## config.mk

```make
export PLATFORM = ihp-sg13g2
export DESIGN_NAME = scaler_measure_flat
export DESIGN_NICKNAME = d
export VERILOG_FILES = /design/src/rtl/scaler_measure_if.sv /design/src/rtl/scaler_measure.sv /design/src/flat_wrapper.sv
export SDC_FILE = /design/constraint.sdc
export NUM_CORES = 1
export LEC_CHECK = 0
export BUFFER_PORTS_ARGS = -buffer_cell sg13g2_buf_4
export CORE_MARGIN = 20
export CORE_UTILIZATION = 25
export CTS_BUF_LIST = sg13g2_buf_8
export DETAILED_ROUTE_END_ITERATION = 8
export GPL_ROUTABILITY_DRIVEN = 0
export MAX_ROUTING_LAYER = Metal4
export SYNTH_ARGS = -nofsm -noshare
export SYNTH_HDL_FRONTEND = slang
export SYNTH_SLANG_ARGS = --single-unit
```

## constraint.sdc

```tcl
create_clock -name clk -period 3.4 [get_ports clk]
set_input_delay 0.68 -clock clk [delete_from_list [all_inputs] [get_ports clk]]
set_output_delay 0.68 -clock clk [all_outputs]
set_load 0.005 [all_outputs]
```

## src/rtl/scaler_measure_if.sv

```systemverilog
// scaler_measure_if: video timing, requested size, ratio outputs and interpolator handshake.
interface scaler_measure_if #(parameter int bitwidth = 10);
    logic                pix_en, hblank, vblank;
    logic [bitwidth-1:0] out_width, out_height;
    logic [bitwidth-1:0] num_h, num_v, den_h, den_v;
    logic                newfraction_h, newfraction_v;
    logic                ready_h, ready_v, valid;
    modport master (
        output pix_en, hblank, vblank, out_width, out_height, ready_h, ready_v,
        input  num_h, num_v, den_h, den_v, newfraction_h, newfraction_v, valid
    );
    modport slave (
        input  pix_en, hblank, vblank, out_width, out_height, ready_h, ready_v,
        output num_h, num_v, den_h, den_v, newfraction_h, newfraction_v, valid
    );
endinterface

```

## src/rtl/scaler_measure.sv

```systemverilog
// scaler_measure: measures input frame size and hands a stable in/out ratio to the interpolators.
module scaler_measure #(parameter int bitwidth = 10) (
    input logic clk,
    input logic reset_n,
    scaler_measure_if.slave bus
);
    typedef enum logic [1:0] {MEASURE, ISSUE, WAIT, LOCKED} state_t;
    localparam logic [bitwidth-1:0] ALL1 = '1;
    state_t              state;
    logic [bitwidth-1:0] hcnt, vcnt, wmax, prev_w, prev_h, cand_w, cand_h;
    logic [bitwidth-1:0] num_h, num_v, den_h, den_v;
    logic                hb_d, vb_d, done_h, done_v, valid_q;
    logic [1:0]          wait_cnt;
    logic                active, line_end, frame_end, stable, differ;
    assign active    = bus.pix_en & ~bus.hblank & ~bus.vblank;
    assign line_end  = bus.pix_en & bus.hblank & ~hb_d & (hcnt != '0);
    assign frame_end = bus.pix_en & bus.vblank & ~vb_d;
    // candidates already fold in a line ending in the same cycle as the frame
    assign cand_w    = (line_end && hcnt > wmax) ? hcnt : wmax;
    assign cand_h    = (line_end && vcnt != ALL1) ? vcnt + 1'b1 : vcnt;
    assign stable    = frame_end & (cand_w != '0) & (cand_h != '0) & (cand_w == prev_w) & (cand_h == prev_h);
    assign differ    = {cand_w, cand_h, bus.out_width, bus.out_height} != {den_h, den_v, num_h, num_v};
    assign bus.num_h = num_h;
    assign bus.num_v = num_v;
    assign bus.den_h = den_h;
    assign bus.den_v = den_v;
    assign bus.valid = valid_q;
    assign bus.newfraction_h = (state == ISSUE) & bus.pix_en;
    assign bus.newfraction_v = (state == ISSUE) & bus.pix_en;
    always_ff @(posedge clk or negedge reset_n) begin
        if (!reset_n) begin
            state    <= MEASURE;
            hcnt     <= '0;
            vcnt     <= '0;
            wmax     <= '0;
            prev_w   <= '0;
            prev_h   <= '0;
            num_h    <= '0;
            num_v    <= '0;
            den_h    <= '0;
            den_v    <= '0;
            hb_d     <= 1'b0;
            vb_d     <= 1'b0;
            done_h   <= 1'b0;
            done_v   <= 1'b0;
            valid_q  <= 1'b0;
            wait_cnt <= '0;
        end else begin
            if (bus.pix_en) begin
                hb_d <= bus.hblank;
                vb_d <= bus.vblank;
                if (frame_end) begin
                    hcnt   <= '0;
                    vcnt   <= '0;
                    wmax   <= '0;
                    prev_w <= cand_w;
                    prev_h <= cand_h;
                end else if (line_end) begin
                    hcnt <= '0;
                    vcnt <= cand_h;
                    wmax <= cand_w;
                end else if (active && hcnt != ALL1) hcnt <= hcnt + 1'b1;
            end
            case (state)
                MEASURE, LOCKED: if (stable && differ) begin
                    state   <= ISSUE;
                    den_h   <= cand_w;
                    den_v   <= cand_h;
                    num_h   <= bus.out_width;
                    num_v   <= bus.out_height;
                    valid_q <= 1'b0;
                end
                ISSUE: if (bus.pix_en) begin
                    state    <= WAIT;
                    wait_cnt <= '0;
                    done_h   <= 1'b0;
                    done_v   <= 1'b0;
                end
                WAIT: if (done_h && done_v) begin
                    state   <= LOCKED;
                    valid_q <= 1'b1;
                end else if (wait_cnt != 2'd2) wait_cnt <= wait_cnt + 1'b1;
                else begin
                    done_h <= done_h | bus.ready_h;
                    done_v <= done_v | bus.ready_v;
                end
            endcase
        end
    end
endmodule

```

## src/flat_wrapper.sv

```systemverilog
// flat-port wrapper written by rule: the top's interface ports become plain ports
module scaler_measure_flat 
#(parameter int bitwidth = 10)
  (clk, reset_n, bus_pix_en, bus_hblank, bus_vblank, bus_out_width, bus_out_height, bus_ready_h, bus_ready_v, bus_num_h, bus_num_v, bus_den_h, bus_den_v, bus_newfraction_h, bus_newfraction_v, bus_valid);
  scaler_measure_if #(.bitwidth(bitwidth)) bus_i ();
  input logic clk;
  input logic reset_n;
  input wire logic [$bits(bus_i.pix_en)-1:0] bus_pix_en;
  input wire logic [$bits(bus_i.hblank)-1:0] bus_hblank;
  input wire logic [$bits(bus_i.vblank)-1:0] bus_vblank;
  input wire logic [$bits(bus_i.out_width)-1:0] bus_out_width;
  input wire logic [$bits(bus_i.out_height)-1:0] bus_out_height;
  input wire logic [$bits(bus_i.ready_h)-1:0] bus_ready_h;
  input wire logic [$bits(bus_i.ready_v)-1:0] bus_ready_v;
  output wire logic [$bits(bus_i.num_h)-1:0] bus_num_h;
  output wire logic [$bits(bus_i.num_v)-1:0] bus_num_v;
  output wire logic [$bits(bus_i.den_h)-1:0] bus_den_h;
  output wire logic [$bits(bus_i.den_v)-1:0] bus_den_v;
  output wire logic [$bits(bus_i.newfraction_h)-1:0] bus_newfraction_h;
  output wire logic [$bits(bus_i.newfraction_v)-1:0] bus_newfraction_v;
  output wire logic [$bits(bus_i.valid)-1:0] bus_valid;
  assign bus_i.pix_en = bus_pix_en;
  assign bus_i.hblank = bus_hblank;
  assign bus_i.vblank = bus_vblank;
  assign bus_i.out_width = bus_out_width;
  assign bus_i.out_height = bus_out_height;
  assign bus_i.ready_h = bus_ready_h;
  assign bus_i.ready_v = bus_ready_v;
  assign bus_num_h = bus_i.num_h;
  assign bus_num_v = bus_i.num_v;
  assign bus_den_h = bus_i.den_h;
  assign bus_den_v = bus_i.den_v;
  assign bus_newfraction_h = bus_i.newfraction_h;
  assign bus_newfraction_v = bus_i.newfraction_v;
  assign bus_valid = bus_i.valid;
  scaler_measure #(.bitwidth(bitwidth)) u_core (.clk(clk), .reset_n(reset_n), .bus(bus_i));
endmodule
```

## ihp-sg13g2_excerpts/config.mk

```make
# From ihp-sg13g2/config.mk (excerpt)
# The design's config.mk overrides what is set with ?=.
export DONT_USE_CELLS += \
sg13g2_lgcp_1 \
sg13g2_sighold \
sg13g2_slgcp_1 \
sg13g2_dfrbp_2
export IO_PLACER_V ?= Metal2
export IO_PLACER_H ?= Metal3
export MIN_ROUTING_LAYER    ?= Metal2
export MAX_ROUTING_LAYER    ?= Metal5
```

## ihp-sg13g2_excerpts/tech.lef

```lef
# From ihp-sg13g2/lef/sg13g2_tech.lef (excerpt)
LAYER Metal1
  TYPE ROUTING ;
  DIRECTION HORIZONTAL ;
  PITCH 0.42 ;
  WIDTH 0.16 ;
END Metal1
LAYER Metal2
  TYPE ROUTING ;
  DIRECTION VERTICAL ;
  PITCH 0.48 ;
  WIDTH 0.20 ;
END Metal2
LAYER Metal3
  TYPE ROUTING ;
  DIRECTION HORIZONTAL ;
  PITCH 0.42 ;
  WIDTH 0.20 ;
END Metal3
LAYER Metal4
  TYPE ROUTING ;
  DIRECTION VERTICAL ;
  PITCH 0.48 ;
  WIDTH 0.20 ;
END Metal4
LAYER Metal5
  TYPE ROUTING ;
  DIRECTION HORIZONTAL ;
  PITCH 0.42 ;
  WIDTH 0.20 ;
END Metal5
# From ihp-sg13g2/lef/sg13g2_stdcell.lef (excerpt)
SITE CoreSite
  CLASS CORE ;
  SIZE 0.48 BY 3.78 ;
END CoreSite
```

## ihp-sg13g2_excerpts/setRC.tcl

```tcl
# From ihp-sg13g2/setRC.tcl (excerpt)
# Resistance in kohm and capacitance in pF, per um of wire. Final timing uses extracted values instead.
set_layer_rc -layer Metal2 -resistance 2.53519E-03 -capacitance 1.69121E-04
set_layer_rc -layer Metal3 -resistance 1.54329E-03 -capacitance 1.82832E-04
set_layer_rc -layer Metal4 -resistance 6.31424E-04 -capacitance 1.66454E-04
set_layer_rc -layer Metal5 -resistance 6.84051E-04 -capacitance 8.57431E-05
set_wire_rc -signal -resistance 2.07259E-03 -capacitance 1.73072E-04
set_wire_rc -clock -resistance 2.48603E-03 -capacitance 1.44812E-04
```

## ihp-sg13g2_excerpts/cells.lib

```liberty
/* Parts of the Liberty data used for synthesis and timing (excerpt, values as in the source).
   Cells: for some kinds of gate, the type with the most total area after synthesis of run 1. It
   also covers part of the worst setup path after synthesis of run 1. Delay tables are given for
   some arcs of that path. Of an arc's conditions, only those that set its delay on the path are
   kept. Everything else is left out. */
/* ihp-sg13g2/lib/sg13g2_stdcell_typ_1p20V_25C.lib */
library (sg13g2_stdcell_typ_1p20V_25C) {
  delay_model : table_lookup;
  capacitive_load_unit (1,pf);
  leakage_power_unit : "1pW";
  time_unit : "1ns";
  voltage_unit : "1V";
  nom_temperature : 25;
  nom_voltage : 1.2;
  operating_conditions (sg13g2_stdcell_typ_1p20V_25C) {
    process : 1;
    temperature : 25;
    voltage : 1.2;
  }
  lu_table_template (TIMING_DELAY_7x7ds1) {
    variable_1 : input_net_transition;
    variable_2 : total_output_net_capacitance;
  }
  cell (sg13g2_a21oi_2) {
    area : 14.5152;
    pin (Y) {
      direction : "output";
      function : "!((A1*A2)+B1)";
      timing () {
        related_pin : "B1";
        timing_sense : negative_unate;
        timing_type : combinational;
        when : "(A1 * !A2)";
        cell_rise (TIMING_DELAY_7x7ds1) {
          index_1 ("0.0186, 0.0966, 0.174, 0.3294, 0.6408, 1.263, 2.5074");
          index_2 ("0.001, 0.0468, 0.078, 0.1296, 0.216, 0.36, 0.6");
          values ( \
            "0.0401992, 0.177198, 0.267732, 0.416975, 0.666553, 1.08196, 1.77466", \
            "0.0660543, 0.212434, 0.303201, 0.452871, 0.702881, 1.11871, 1.81278", \
            "0.0811689, 0.246335, 0.338157, 0.487712, 0.737717, 1.15453, 1.84717", \
            "0.101726, 0.305888, 0.406276, 0.560024, 0.810386, 1.22611, 1.91903", \
            "0.129708, 0.396979, 0.519972, 0.694218, 0.957056, 1.37613, 2.06865", \
            "0.166471, 0.522301, 0.680492, 0.899651, 1.20706, 1.66057, 2.36242", \
            "0.214104, 0.6855, 0.900527, 1.18816, 1.58371, 2.13, 2.91472" \
          );
        }
      }
    }
    pin (A1) {
      direction : "input";
      capacitance : 0.00581304;
    }
    pin (A2) {
      direction : "input";
      capacitance : 0.00608028;
    }
    pin (B1) {
      direction : "input";
      capacitance : 0.00564011;
    }
  }
  cell (sg13g2_dfrbpq_1) {
    area : 48.9888;
    cell_leakage_power : 510.516;
    pin (Q) {
      direction : "output";
      function : "IQ";
    }
    pin (CLK) {
      direction : "input";
      capacitance : 0.00276968;
    }
    pin (D) {
      direction : "input";
      capacitance : 0.00141962;
    }
    pin (RESET_B) {
      direction : "input";
      capacitance : 0.00508666;
    }
    ff (IQ,IQN) {
      clear : "RESET_B'";
      clocked_on : "CLK";
      next_state : "D";
    }
  }
  cell (sg13g2_mux2_1) {
    area : 18.144;
    cell_leakage_power : 246.339;
    pin (X) {
      direction : "output";
      function : "(!S*A0)+(S*A1)";
    }
    pin (A0) {
      direction : "input";
      capacitance : 0.00278055;
    }
    pin (A1) {
      direction : "input";
      capacitance : 0.00288461;
    }
    pin (S) {
      direction : "input";
      capacitance : 0.00505031;
    }
  }
  cell (sg13g2_nor3_2) {
    area : 16.3296;
    pin (Y) {
      direction : "output";
      function : "!(A+B+C)";
      timing () {
        related_pin : "B";
        timing_sense : negative_unate;
        timing_type : combinational;
        cell_rise (TIMING_DELAY_7x7ds1) {
          index_1 ("0.0186, 0.0966, 0.174, 0.3294, 0.6408, 1.263, 2.5074");
          index_2 ("0.001, 0.0468, 0.078, 0.1296, 0.216, 0.36, 0.6");
          values ( \
            "0.0646975, 0.269395, 0.406645, 0.633352, 1.01275, 1.64505, 2.69874", \
            "0.0892436, 0.298488, 0.43628, 0.663492, 1.04352, 1.67575, 2.72967", \
            "0.103805, 0.324675, 0.46273, 0.689967, 1.07028, 1.70316, 2.75697", \
            "0.121817, 0.374676, 0.516109, 0.744561, 1.12484, 1.75806, 2.81241", \
            "0.144463, 0.459076, 0.61494, 0.853322, 1.23753, 1.87139, 2.92623", \
            "0.178861, 0.584793, 0.771326, 1.04058, 1.44919, 2.09473, 3.1501", \
            "0.233236, 0.762208, 1.00207, 1.33103, 1.8054, 2.50736, 3.5984" \
          );
        }
      }
    }
    pin (A) {
      direction : "input";
      capacitance : 0.00575969;
    }
    pin (B) {
      direction : "input";
      capacitance : 0.0057518;
    }
    pin (C) {
      direction : "input";
      capacitance : 0.00557185;
    }
  }
  cell (sg13g2_xnor2_1) {
    area : 14.5152;
    cell_leakage_power : 194.767;
    pin (Y) {
      direction : "output";
      function : "!(A^B)";
    }
    pin (A) {
      direction : "input";
      capacitance : 0.00562179;
    }
    pin (B) {
      direction : "input";
      capacitance : 0.00508831;
    }
  }
}
```

---- Yosys cells after proc, flatten, opt, wreduce, memory -nomap -nowiden ----
Index checks and enable logic that the tools add are counted.
W data, S select, Z words.
storage, ports and cells
  flip-flop bits (word level) ............. 99
  latch bits .............................. 0
  bits in writable memories ............... 0
  memory bits (read-only) ................. 0
  input port bits ......................... 27
  output and inout port bits .............. 43
  logic and storage cells ................. 102
  memories kept ........................... 0
cells by class
  add/sub/neg operators ................... 3
  multipliers ............................. 0
  div/mod/pow operators ................... 0
  order comparisons ....................... 1
  equality and inequality tests ........... 15
  shift-type cells ........................ 0
  multiplexer cells ....................... 27
  bitwise operators ....................... 18
  reductions and logical operators ........ 22
operator list
  kind                     number
  $mux W10                 9
  $ne A40 B40 Y1           1
  $reduce_bool A10 Y1      3
  $add A10 B1 Y10 const B  2
  $eq A10 B10 Y1           2
  $ne A10 B10 Y1 const B   2
  $and A1 B1 Y1            12
  $mux W2                  6
  $gt A10 B10 Y1           1
  $ne A2 B2 Y1 const B     4
  $reduce_and A2 Y1        4
  $reduce_and A4 Y1        2
  $mux W1                  7
  $ne A2 B1 Y1 const B     3
  $pmux W1 S2              3
  $pmux W2 S3              1
  $reduce_and A3 Y1        2
  $reduce_bool A2 Y1       3
  $logic_and A1 B1 Y1      5
  $eq A2 B2 Y1 const B     2
  $not A1 Y1               4
  $pmux W2 S2              1
  $reduce_bool A3 Y1       1
  $add A2 B1 Y2 const B    1
  other kinds (4)          5

---- Depth between registers and ports, before layout ----
Gate-level depths: netlist of run 1.
  word-level depth ........................ 13
  mapped depth ............................ 15
  gate-level depth less buffers ........... 10

---- Worst setup path after synthesis of run 1 ----
No wires, ideal clock.
  kind .................................... in2reg
  start point ............................. input port bus_pix_en
  end point ............................... register u_core.den_h[5] (netlist: u_core.bus.den_h[5])
  setup time .............................. 0.122 ns
  arrival ................................. 2.441 ns
  data required time ...................... 3.278 ns
  path slack .............................. 0.837 ns
  stages on the path ...................... 12
  buffers on the path ..................... 2
  path through ............................ nand3b_1 buf_1 nor3_2 nand3_1 xor2_1 xor2_1 nand4_1 nor4_2 nand4_1 a21oi_2 buf_8 mux2_1
on the way
  word-level cells in the longest chain between the ends .. 12
  elaborated cells between the ends (all ways) .. 20
  those cells by class .................... eq/ne (3); mux (2); bitwise (9); reduce/logical (6)
ends and longest elaborated chain
  what                                RTL line              source
  from (decl)                         flat_wrapper.sv:8     input wire logic [$bits(bus_i.pix_en)-1:0] bus_pix_en;
  $and A1 B1 Y1 (3 in a row)          scaler_measure.sv:16  assign line_end = bus.pix_en & bus.hblank & ~hb_d & (hcnt != '0);
  $logic_and A1 B1 Y1                 scaler_measure.sv:19  assign cand_w = (line_end && hcnt > wmax) ? hcnt : wmax;
  $mux W10                            scaler_measure.sv:19
  $reduce_bool A10 Y1                 scaler_measure.sv:21  assign stable = frame_end & (cand_w != '0) & (cand_h != '0) & (cand_w == prev_w) & (cand_h == prev_h);
  $and A1 B1 Y1 (4 in a row)          scaler_measure.sv:21
  $logic_and A1 B1 Y1                 scaler_measure.sv:65  MEASURE, LOCKED: if (stable && differ) begin
  $reduce_and A2 Y1 (no source line)  -
  to (signal assigned)                scaler_measure.sv:67  den_h <= cand_w;
  to (decl)                           scaler_measure.sv:11  logic [bitwidth-1:0] num_h, num_v, den_h, den_v;
Parallel ways exist; a longest one is shown, timed or not.
A chain may end at the register's enable or synchronous reset.

---- Worst setup path in the final report of run 1 ----
  start point ............................. input port bus_pix_en
  end point ............................... register u_core.num_v[7] (netlist: u_core.bus.num_v[7])
on the way
  word-level cells in the longest chain between the ends .. 12
  elaborated cells between the ends (all ways) .. 20
  those cells by class .................... eq/ne (3); mux (2); bitwise (9); reduce/logical (6)
ends and longest elaborated chain
  what                                  RTL line              source
  $and A1 B1 Y1 (3 in a row)            scaler_measure.sv:16
  $logic_and A1 B1 Y1                   scaler_measure.sv:19
  $mux W10                              scaler_measure.sv:19
  $reduce_bool A10 Y1                   scaler_measure.sv:21
  $and A1 B1 Y1 (4 in a row)            scaler_measure.sv:21
  $logic_and A1 B1 Y1 *                 scaler_measure.sv:65
  $reduce_and A2 Y1 (no source line) *  -
  to (signal assigned)                  scaler_measure.sv:70  num_v <= bus.out_height;
  to (decl)                             scaler_measure.sv:11
Every way passes the cells marked *; elsewhere a longest branch is shown, timed or not.

---- Cells and area after synthesis of run 1, for the excerpt's cell types ----
instances and area
  cell type                      number  total area (µm²)
  dfrbpq_1                       99      4,849.9
  mux2_1                         54      979.8
  xnor2_1                        39      566.1
  nor3_2                         2       32.7
  a21oi_2                        2       29.0
  types not in the excerpt (29)  446     4,370.3
  total                          642     10,827.8

---- Worst setup path after synthesis of run 1, arc by arc ----
No wires, ideal clock.
launch
  kind .................................... in2reg
  input arrival ........................... 0.6800 ns
arc by arc
  cell type  arc      edges         slew at the input (ns)  output load (pF)  cell delay (ns)  arrival at the output (ns)
  nand3b_1   C -> Y   rise -> fall  0.0000                  0.0022            0.0617           0.7417
  buf_1      A -> X   fall -> fall  0.0470                  0.0263            0.1268           0.8685
  nor3_2     B -> Y   fall -> rise  0.0885                  0.0179            0.1636           1.0321
  nand3_1    B -> Y   rise -> fall  0.1506                  0.0114            0.1625           1.1946
  xor2_1     B -> X   fall -> rise  0.1283                  0.0176            0.1896           1.3842
  xor2_1     B -> X   rise -> rise  0.1731                  0.0031            0.1397           1.5239
  nand4_1    C -> Y   rise -> fall  0.0609                  0.0056            0.1305           1.6544
  nor4_2     C -> Y   fall -> rise  0.1103                  0.0063            0.1501           1.8045
  nand4_1    C -> Y   rise -> fall  0.1218                  0.0055            0.1478           1.9523
  a21oi_2    B1 -> Y  fall -> rise  0.1044                  0.0399            0.1936           2.1459
  buf_8      A -> X   rise -> rise  0.1932                  0.0510            0.1432           2.2891
  mux2_1     S -> X   rise -> fall  0.0456                  0.0014            0.1514           2.4406
end of the path
  arrival ................................. 2.4406 ns
  data required time ...................... 3.2779 ns
  path slack .............................. 0.8373 ns

==> metrics, run 1 <==
status=complete, but fails checks; failing checks=fanout limit; top-count cell post-synth=dfrbpq_1; Hold Path Class=flip-flop to flip-flop; Static Leak=1960 nW; Clock Skews=9.11 ps; synthesized area per cell=16.9 um2; Crit Path Category=input port to flip-flop; share of cells above drive strength 1=13.4%; num rows=54; Post-synth top cells=dfrbpq_1 (99), mux2_1 (54), nor2_1 (49), inv_1 (44), nand2_1 (44); max-fanout violation count=1; vias in the first global route=5,004; Synth Warn #=1; Post-route DRC=0; TritonCTS clock tree=built; sequential share of the synthesized area=44.8%; register share of total power=roughly 60%; Fmax achieved=351 MHz; #FFs+latches synth=99; reg2reg start=u_core.hcnt[6]; CP Max Fanout=8; clock root buffer=buf_8; number of diodes=0; Startpoint Class=input port; TNS Setup=0 ps; number of CTS-inserted buffers=17; Non-Filler Instances=741; Placeable Area=42,400 um2; crit path DAT=2970 ps; CP required=3520 ps; period utilization=83.8%; setup ws final=552 ps; die area=61,600 um2; remaining antenna violation count=0; Overflow after GRT=0; P_sw=616 uW; nets=757; number of distinct library cells after synthesis=34; Ports=70; unrepaired setup endpoints after global routing=no; first-pass GRT wire length=34.0 mm; GRT Total Usage=6.69%; Tightest Pin Transition=420 ps; crit end category=flip-flop; placed cell area=11,600 um2; switching share of total power=approximately a fifth; Hold Fails Final Rpt=0; setup slack at placement=305 ps; CTS clk-pin slew, worst paths=30 ps; Pint=2.38 mW; syn_nets=669; VDD IR max=5.29 mV; Hold Path Origin=u_core.hcnt[9]; Post-CTS Setup Repair Bufs=0; Crit. Startpoint=bus_pix_en; Iter 0 DRT Violations=234; antenna violations before repair=0; Most used DFF post-synth=dfrbpq_1; die width=248 um; clock power share=22.7%; clock sink count=99; Area growth syn-to-layout=11.1%; Hold Buf Count CTS=0; Clk Latency, worst-skew pair=240 ps; largest area contributor in the netlist=dfrbpq_1; PD cells=249 nW/um2; # Taps=0; Finish-stage setup viols=0; area share of the largest cell type after synthesis=44.8%; synthesized instance count=roughly 640; Die H=between 200 and 250 um; drt wl/cell=29.6 um; vias=4,680; total power=about 3 mW; H-tree depth=4; IO buf count=69; Initial Util=about a quarter; # Max-Cap Violations=0; via density per instance=6.32; synth top area cells=dfrbpq_1 (45%), mux2_1 (9.0%), xnor2_1 (5.2%); Netlist Area Pre-Place=10,800 um2; Gate power share=between 10% and 20%; post-route design area=12,000 um2; CTS resizes=0; final critical-path required period=about 2800 ps; Cells after DPL=711; drt first pass iters=4; largest net degree at the start of global routing=17; total wire length=21.9 mm; worst rel slew slack=a little over four fifths; DP HPWL=17.8 mm; number of fill cells=between 2,000 and 3,000; CTS max path bufs=2; fin. max-slew vios=0
kinds of logic (layout without fill, tap and decap cells):
family / after synthesis / in the layout / synth area share [%]
and+or+nand+nor: 236 / 236 / 20.0
DFF: 99 / 99 / 44.8
buffers and inverters: 91 / 190 / 8.01
AOI/OAI and AO/OA: 90 / 90 / 8.46
xor gates and xnor gates: 71 / 71 / 9.52
muxes: 55 / 55 / 9.23
worst max-delay path: stages:
cell and delay (ps):
buf_4 80, nand3b_1 170, buf_1 170, nor2_1 120, and4_1 300, nor3_1 70, nor4_1 190, nand4_1 170
nor4_2 190, nand4_1 160, a21oi_2 170, buf_8 130, buf_1 160, mux2_1 200
power by group through the flow:
stage                     logic (mW)  clock network (mW)  registers, mW
after floorplan                0.338                   0           1.83
after global placement         0.479                   0           1.86
after detailed placement       0.487                   0           1.86
after CTS                      0.486               0.692           1.84
after global routing           0.527               0.740           1.85
final                          0.480               0.680           1.84
cells in the final DEF, fill, tap and decap left out, types with 3 or more instances in the layout:
cell / Yosys / layout
or4_1: 3 / 3
nor2b_1: 16 / 16
a221oi_1: 6 / 6
nor4_1: 13 / 13
xnor2_1: 39 / 39
buf_8: 12 / 18
buf_1: 15 / 44
a21oi_1: 21 / 21
nand3b_1: 4 / 4
and4_1: 6 / 6
a22oi_1: 15 / 15
nand3_1: 24 / 24
dfrbpq_1: 99 / 99
or2_1: 6 / 6
o21ai_1: 38 / 38
nand2_1: 44 / 44
nor3_1: 14 / 14
a21o_1: 8 / 8
mux2_1: 54 / 54
inv_1: 44 / 57
nand4_1: 15 / 15
buf_4: 10 / 69
nand2b_1: 13 / 13
nor4_2: 4 / 4
and2_1: 19 / 19
xor2_1: 32 / 32
nor2_1: 49 / 49
cell type report:
type	instances	area, um2	share of cell area, %
Clock inverter	13	70.8	0.588
Clock buffer	17	401	3.33
Sequential cell	99	4850	40.3
Timing Repair Buffer	116	1360	11.3
Inverter	44	240	1.99
Multi-Input combinational cell	452	5110	42.5
sequential cells by signal, summed over array words and instances, names as in the netlist, 2 cells and up:
name,count
u_core.vcnt,10
u_core.wait_cnt,2
u_core.bus.num_h,10
u_core.bus.num_v,10
u_core.state,2
u_core.wmax,10
u_core.bus.den_h,10
u_core.prev_h,10
u_core.hcnt,10
u_core.prev_w,10
u_core.bus.den_v,10
final timing paths:
kind | end | slack [ps] | cells past startpoint
worst max-delay path | u_core.bus.num_v[7] | 550 | 14
worst min-delay path | u_core.hcnt[9] | 300 | 2
worst max register to register | u_core.bus.num_v[7] | 610 | 14
worst min register to register | u_core.hcnt[9] | 300 | 2
max in group asynchronous | u_core.wmax[5] | 2000 | 4
min in group asynchronous | u_core.bus.num_h[5] | 660 | 1
per-layer routing:
| layer | vias to the layer above | global-route usage, % | wire length, um |
|---|---|---|---|
| Metal3 | 113 | 8.45 | 10700 |
| Metal5 | - | - | 0 |
| Metal4 | 0 | 0.0355 | 626 |
| Metal1 | 2445 | - | - |
| Metal2 | 2122 | 11.1 | 10600 |
stage by stage:
stage	hold WS (ps)	util, %
6_report	295	28.4
5_1_grt	307	28.4
4_1_cts	300	28.4
3_5_place_dp	290	27.3
3_3_place_gp	282	27.3
2_1_floorplan	270	-
No activity file was read; power rests on OpenSTA's default activity.
==> run 2: changes to the inputs <==
ABC_AREA = 1   (was not set)
clock period = 2.39 ns   (was 3.4 ns; I/O delays follow)
==> run 2 against run 1 <==
The run still ends with fanout limit unresolved. Non-clock buffer count increased by 114. Cell area up 13%. Register-to-register slack got worse by 480 ps. Flip-flop and latch count is the same. Sequential share of layout area shrank 4.5 points. Sequential power increased by 43%. Synthesized cell count up 21%. Critical path type unchanged. Highest routed layer unchanged.
==> metrics, run 2 <==
status=complete, but fails checks; failing checks=fanout limit; wire length on Metal3=10.2 mm (-4.4%); Startpoint Class=input port; share of cells above drive strength 1=25.9% (+13 points); Hold Buf Count CTS=0 (unchanged); switching share of total power=28.6% (+8.1 points); CP required=2490 ps (-1030 ps); Post-synth top cells=nand2_1 (130), nor2_1 (115), dfrbpq_1 (99), inv_1 (95), nand2_2 (76); synthesized instance count=780 (+21%); Static Leak=1890 nW (-3.6%); Non-Filler Instances=1,017 (+37%); number of distinct library cells after synthesis=28 (-18%); total power=5.28 mW (+76%); Hold Fails Final Rpt=0 (unchanged); num rows=54 (unchanged); period utilization=95.7%; drt first pass iters=5 (+1); # Taps=0 (unchanged); Cells after DPL=973 (+37%); final critical-path required period=between 2000 and 2500 ps; antenna violations before repair=0 (unchanged); via density per instance=5.38 (-15%); IO buf count=69 (unchanged); Clk Latency, worst-skew pair=230 ps (about the same); #FFs+latches synth=99 (unchanged); Tightest Pin Transition=366 ps (-54.2 ps); vias in the first global route=5,669 (+13%); Iter 0 DRT Violations=259 (+11%); synthesized area per cell=14.1 um2 (-16%); syn_nets=807 (+21%); total wire length=22.6 mm (+3.1%); Placeable Area=42,800 um2 (+0.92%); largest net degree at the start of global routing=17 (unchanged); number of diodes=0 (unchanged); largest area contributor in the netlist=dfrbpq_1; Netlist Area Pre-Place=11,000 um2 (+1.8%); number of fill cells=2,905 (+1.9%); setup slack at placement=-295 ps (-600 ps); fin. max-slew vios=0 (unchanged); number of CTS-inserted buffers=17 (unchanged); clock root buffer=buf_8; commonest cells after routing, fill and taps aside=buf_1 (121), nand2_1 (113), inv_1 (105), nor2_1 (103), nand2_2 (93); Simple-Gate Fraction of Synth Area=33.5% (+13 points); clock power share=18.4% (-4.3 points); Most used DFF post-synth=dfrbpq_1; post-synthesis xor/xnor area fraction=4.08% (-5.4 points); GRT Total Usage=6.68% (-0.012 points); top-count cell post-synth=nand2_1; CTS max path bufs=2 (unchanged); P_sw=1.51 mW (+150%); first-pass GRT wire length=35.7 mm (+5.0%); DRT Metal2 WL=11.8 mm (+11%); Initial Util=25.7% (+0.22 points); nets=1,033 (+36%); Hold Path Class=flip-flop to flip-flop; Pint=3.77 mW (+58%); remaining antenna violation count=0 (unchanged); Compound-Gate Fraction of Synth Area=8.36% (-0.096 points); TritonCTS clock tree=built; worst rel slew slack=85.4% (+2.2 points); Area growth syn-to-layout=23.4%; Finish-stage setup viols=0 (unchanged); post-synthesis mux area share=0% (-9.2 points); largest family of logic cells by synthesized area=simple AND/OR/NAND/NOR gates; area share of the largest cell type after synthesis=44.0% (-0.78 points); Overflow after GRT=0 (unchanged); Clock Skews=5.39 ps (-3.72 ps); crit end category=flip-flop; register share of total power=50.0% (-11 points); commonest non-fill, non-tap cell in the layout=buf_1; fin util=31.8% (+3.4 points); H-tree depth=4 (unchanged); Ports=70 (unchanged); DP HPWL=18.3 mm (+3.1%); # Max-Cap Violations=0 (unchanged); synth top area cells=dfrbpq_1 (44%), nand2_1 (8.6%), nor2_1 (7.6%); drt wl/cell=22.2 um (-25%); CP Max Fanout=8 (unchanged); Crit Path Category=input port to flip-flop; Fmax achieved=~440 MHz; die width=250 um (+0.74%); sequential share of the synthesized area=44.0% (-0.78 points); die area=62,500 um2 (+1.5%); Post-route DRC=0 (unchanged); Synth Warn #=1 (unchanged); crit path DAT=2390 ps (-580 ps); TNS Setup=0 ps (unchanged); vias=5,476 (+17%); Die H=250 um (+0.74%); clock sink count=99 (unchanged); Gate power share=31.6% (+16 points); PD cells=388 nW/um2 (+56%); CTS clk-pin slew, worst paths=30 ps (about the same); setup ws final=103 ps (-448 ps); DR WL Metal4=568 um (-9.3%); max-fanout violation count=1 (unchanged); VDD IR max=6.83 mV (+29%)
[run 2: cell types whose count changed in the layout (fill, tap and decap cells not counted), sizes merged, moves of 16 or more]
cell   previous run  this run
a21oi            23        39
and2             19         3
mux2             55         0
nand2            44       206
buf             133       247
inv              57       110
nand3            24        51
nor2             50       120
xnor2            39         9
[run 2: metrics by stage]
step / hold WS (ps) / instance area (um2)
2_1_floorplan: 270 / 11000
3_3_place_gp: 284 / 12800
3_5_place_dp: 291 / 12800
4_1_cts: 301 / 13300
5_1_grt: 322 / 13600
6_report: 308 / 13600
[run 2: power groups by stage]
| stage | logic, mW | clock network, mW | registers, mW |
|---|---|---|---|
| 6_report | 1.67 | 0.970 | 2.64 |
| 5_1_grt | 1.86 | 1.07 | 2.66 |
| 4_1_cts | 1.52 | 0.993 | 2.64 |
| 3_5_place_dp | 1.51 | 0 | 2.66 |
| 3_3_place_gp | 1.50 | 0 | 2.66 |
| 2_1_floorplan | 1.04 | 0 | 2.62 |
[run 2: final cells by class]
type	count	area (um2)	area share (%)
Clock buffer	17	401	2.95
Sequential cell	99	4860	35.8
Clock inverter	13	70.8	0.520
Multi-Input combinational cell	561	5180	38.1
Timing Repair Buffer	230	2540	18.7
Inverter	97	537	3.95
[run 2: cell families after synthesis]
family                    after synthesis
AOI/OAI and AO/OA                      99
xor gates and xnor gates               31
buffers and inverters                 120
DFF                                    99
and+or+nand+nor                       431
[run 2: final timing paths]
| kind | endpoint | slack [ps] | from | cells after the start |
|---|---|---|---|---|
| setup / recovery | u_core.bus.den_h[9] | 100 | bus_pix_en | 22 |
| hold / removal | u_core.hb_d | 310 | u_core.hb_d | 2 |
| setup reg to reg | u_core.bus.den_h[9] | 130 | u_core.hcnt[0] | 21 |
| hold reg to reg | u_core.hb_d | 310 | u_core.hb_d | 2 |
| max in group asynchronous | u_core.prev_h[8] | 1290 | reset_n | 4 |
| min in group asynchronous | u_core.done_v | 440 | reset_n | 1 |
[run 2: worst max-delay path, cell delays in order]
cell,delay [ps]
buf_4,70
nand2_2,60
nor2_2,90
nor2b_2,160
buf_8,110
nand3_1,130
nand2b_1,90
nand2_2,110
nand2_2,60
nand2_2,50
nor2_2,60
nand2_2,50
nor2_2,60
nand2_2,60
nor2_2,50
nand3_1,110
nor2b_2,80
nand3_1,130
buf_8,130
buf_8,90
buf_2,90
o21ai_1,80
[run 2: repair_timing]
action                                  4_1_cts  5_1_grt
resized for setup                             1       52
endpoints found under the setup margin       36       43
setup buffers                                 0       15
pin swaps                                     0       28
[run 2: metal layers]
layer | up-vias | global-route usage (%) | share of wire (%)
Metal5 | - | - | 0
Metal4 | 0 | 0 | 2.5
Metal3 | 97 | 8.10 | 45
Metal2 | 2378 | 11.5 | 52
Metal1 | 3001 | - | -
==> run 3: changes to the inputs <==
BUFFER_PORTS_ARGS = -buffer_cell sg13g2_buf_2   (was -buffer_cell sg13g2_buf_4)
clock period = 2.7 ns   (was 2.39 ns; I/O delays follow)
==> run 3 against run 2 <==
The run still ends with fanout limit unresolved. First-iteration DRC count shrank 36%. Count of clock-buffer cells in the layout is the same. Wire length shrank 4.4%. Power shrank 17%. Register-to-register slack gained 100 ps. Flip-flop and latch count is the same. Combinational power shrank 28%. Clock skew grew 2.0 ps. Sequential share of layout area grew 3.8 points. Non-clock buffer count shrank 82.
==> metrics, run 3 (synthesized netlist as in run 2, its figures left out) <==
die area=62,500 um2 (unchanged); CP required=2810 ps (+320 ps); drt wl/cell=23.1 um (+4.0%); PD cells=358 nW/um2 (-7.7%); Placeable Area=42,800 um2 (unchanged); drt first pass iters=4 (-1); Clock Skews=7.43 ps (+2.04 ps); final critical-path required period=roughly 2500 ps; # Taps=0 (unchanged); Crit Path Category=input port to flip-flop; max-fanout violation count=1 (unchanged); unrepaired setup endpoints after global routing=no; clock power share=19.5% (+1.1 points); Area growth syn-to-layout=11.3%; commonest cells after routing, fill and taps aside=nand2_1 (130), nor2_1 (113), inv_1 (107), dfrbpq_1 (99), nand2_2 (76); DP HPWL=17.7 mm (-3.2%); nets=951 (-7.9%); die width=250 um (unchanged); Startpoint Class=input port; Static Leak=1950 nW (+3.2%); commonest non-fill, non-tap cell in the layout=nand2_1; fin. max-slew vios=0 (unchanged); register share of total power=53.1% (+3.1 points); Post-route DRC=0 (unchanged); vias in the first global route=5,349 (-5.6%); Die H=250 um (unchanged); CTS max path bufs=2 (unchanged); Fmax achieved=400 MHz; Pint=3.16 mW (-16%); status=complete, but fails checks; first-pass GRT wire length=34.2 mm (-4.2%); switching share of total power=28.1% (-0.47 points); share of cells above drive strength 1=21.5% (-4.4 points); VDD IR max=16.3 mV (+140%); placed cell area=11,800 um2 (-8.2%); Hold Path Class=flip-flop to flip-flop; antenna violations before repair=0 (unchanged); TritonCTS clock tree=built; GRT Total Usage=6.46% (-0.22 points); worst rel slew slack=85.3% (-0.086 points); failing checks=fanout limit; reg-to-reg slack, setup=230 ps (+100 ps); largest net degree at the start of global routing=17 (unchanged); Ports=70 (unchanged); Hold Fails Final Rpt=0 (unchanged); total wire length=21.6 mm (-4.4%); Hold Buf Count CTS=0 (unchanged); worst hold slack=309 ps (+0.706 ps); remaining antenna violation count=0 (unchanged); clock root buffer=buf_8; # Max-Cap Violations=0 (unchanged); TNS Setup=0 ps (unchanged); number of diodes=0 (unchanged); Initial Util=25.7% (unchanged); Iter 0 DRT Violations=167 (-36%); post-route design area=12,300 um2 (-9.8%); clock sink count=99 (unchanged); CTS clk-pin slew, worst paths=30 ps (about the same); CP Max Fanout=8 (unchanged); Finish-stage setup viols=0 (unchanged); via density per instance=5.56 (+3.3%); crit path DAT=2610 ps (+220 ps); crit end category=flip-flop; vias=5,201 (-5.0%); Gate power share=27.4% (-4.2 points); Overflow after GRT=0 (unchanged); period utilization=between 90% and 100%; num rows=54 (unchanged); number of CTS-inserted buffers=17 (unchanged); Clk Latency, worst-skew pair=240 ps (about the same); IO buf count=69 (unchanged); P_sw=1.24 mW (-18%); Tightest Pin Transition=368 ps (+2.15 ps); fin util=28.6% (-3.1 points); H-tree depth=4 (unchanged)
[run 3: cell types whose count changed in the layout (fill, tap and decap cells not counted), sizes merged]
| cell | delta |
|---|---|
| buf | -82 |
[run 3: worst paths after layout]
check	startpoint	endpoint	cells after the start
max	bus_hblank	u_core.bus.num_v[8]	20
min	u_core.state[0]	u_core.state[0]	2
max reg2reg	u_core.hcnt[2]	u_core.bus.num_v[8]	22
min reg2reg	u_core.state[0]	u_core.state[0]	2
max in group asynchronous	reset_n	u_core.prev_h[4]	4
min in group asynchronous	reset_n	u_core.bus.den_h[1]	1
[run 3: worst max-delay path: stages]
cell     delay, ps
buf_2           60
nand2_2         60
nor2_2          90
nor2b_2        190
buf_1          120
nand4_1        140
nand2_1        110
nand2_2        150
nand2_1         70
nand4_1        130
nor2_2         120
nand2_1         70
nor2_1         100
nand3_1        140
nand3_1         90
buf_8          100
buf_4          110
buf_1          120
nand2_2         60
o21ai_1         40
[run 3: repair_timing]
item	4_1_cts	5_1_grt
setup endpoints to repair	0	31
gates resized for setup	0	5
setup buffers	0	2
[run 3: through the flow]
stage | setup WS (ps) | power [mW] | std cells
4_1_cts | 113 | 4.40 | 933
2_1_floorplan | 490 | 3.25 | 780
5_1_grt | 3.45 | 4.64 | 935
3_5_place_dp | -157 | 3.54 | 903
6_report | 201 | 4.39 | 935
3_3_place_gp | -81.8 | 3.53 | 903
[run 3: power by group through the flow]
stage               clock, mW  sequential [mW]  combinational (mW)
global route            0.936             2.35                1.35
CTS                     0.873             2.33                1.19
floorplan                   0             2.32               0.925
detailed placement          0             2.35                1.19
global placement            0             2.35                1.18
finish                  0.857             2.33                1.20
[run 3: final cells by class]
cell class	instances	area, um2
Fill cell	2968	30600
Multi-Input combinational cell	561	5080
Sequential cell	99	4850
Timing Repair Buffer	148	1330
Inverter	97	533
Clock buffer	17	401
Clock inverter	13	70.8
[run 3: routing by layer]
| metal | track usage, % | wire, um | vias to the layer above | part of all wire, % |
|---|---|---|---|---|
| Metal1 | - | - | 2840 | - |
| Metal5 | - | 0 | - | 0 |
| Metal2 | 10.8 | 11300 | 2310 | 52 |
| Metal3 | 8.13 | 10100 | 51 | 47 |
| Metal4 | 0 | 197 | 0 | 0.91 |
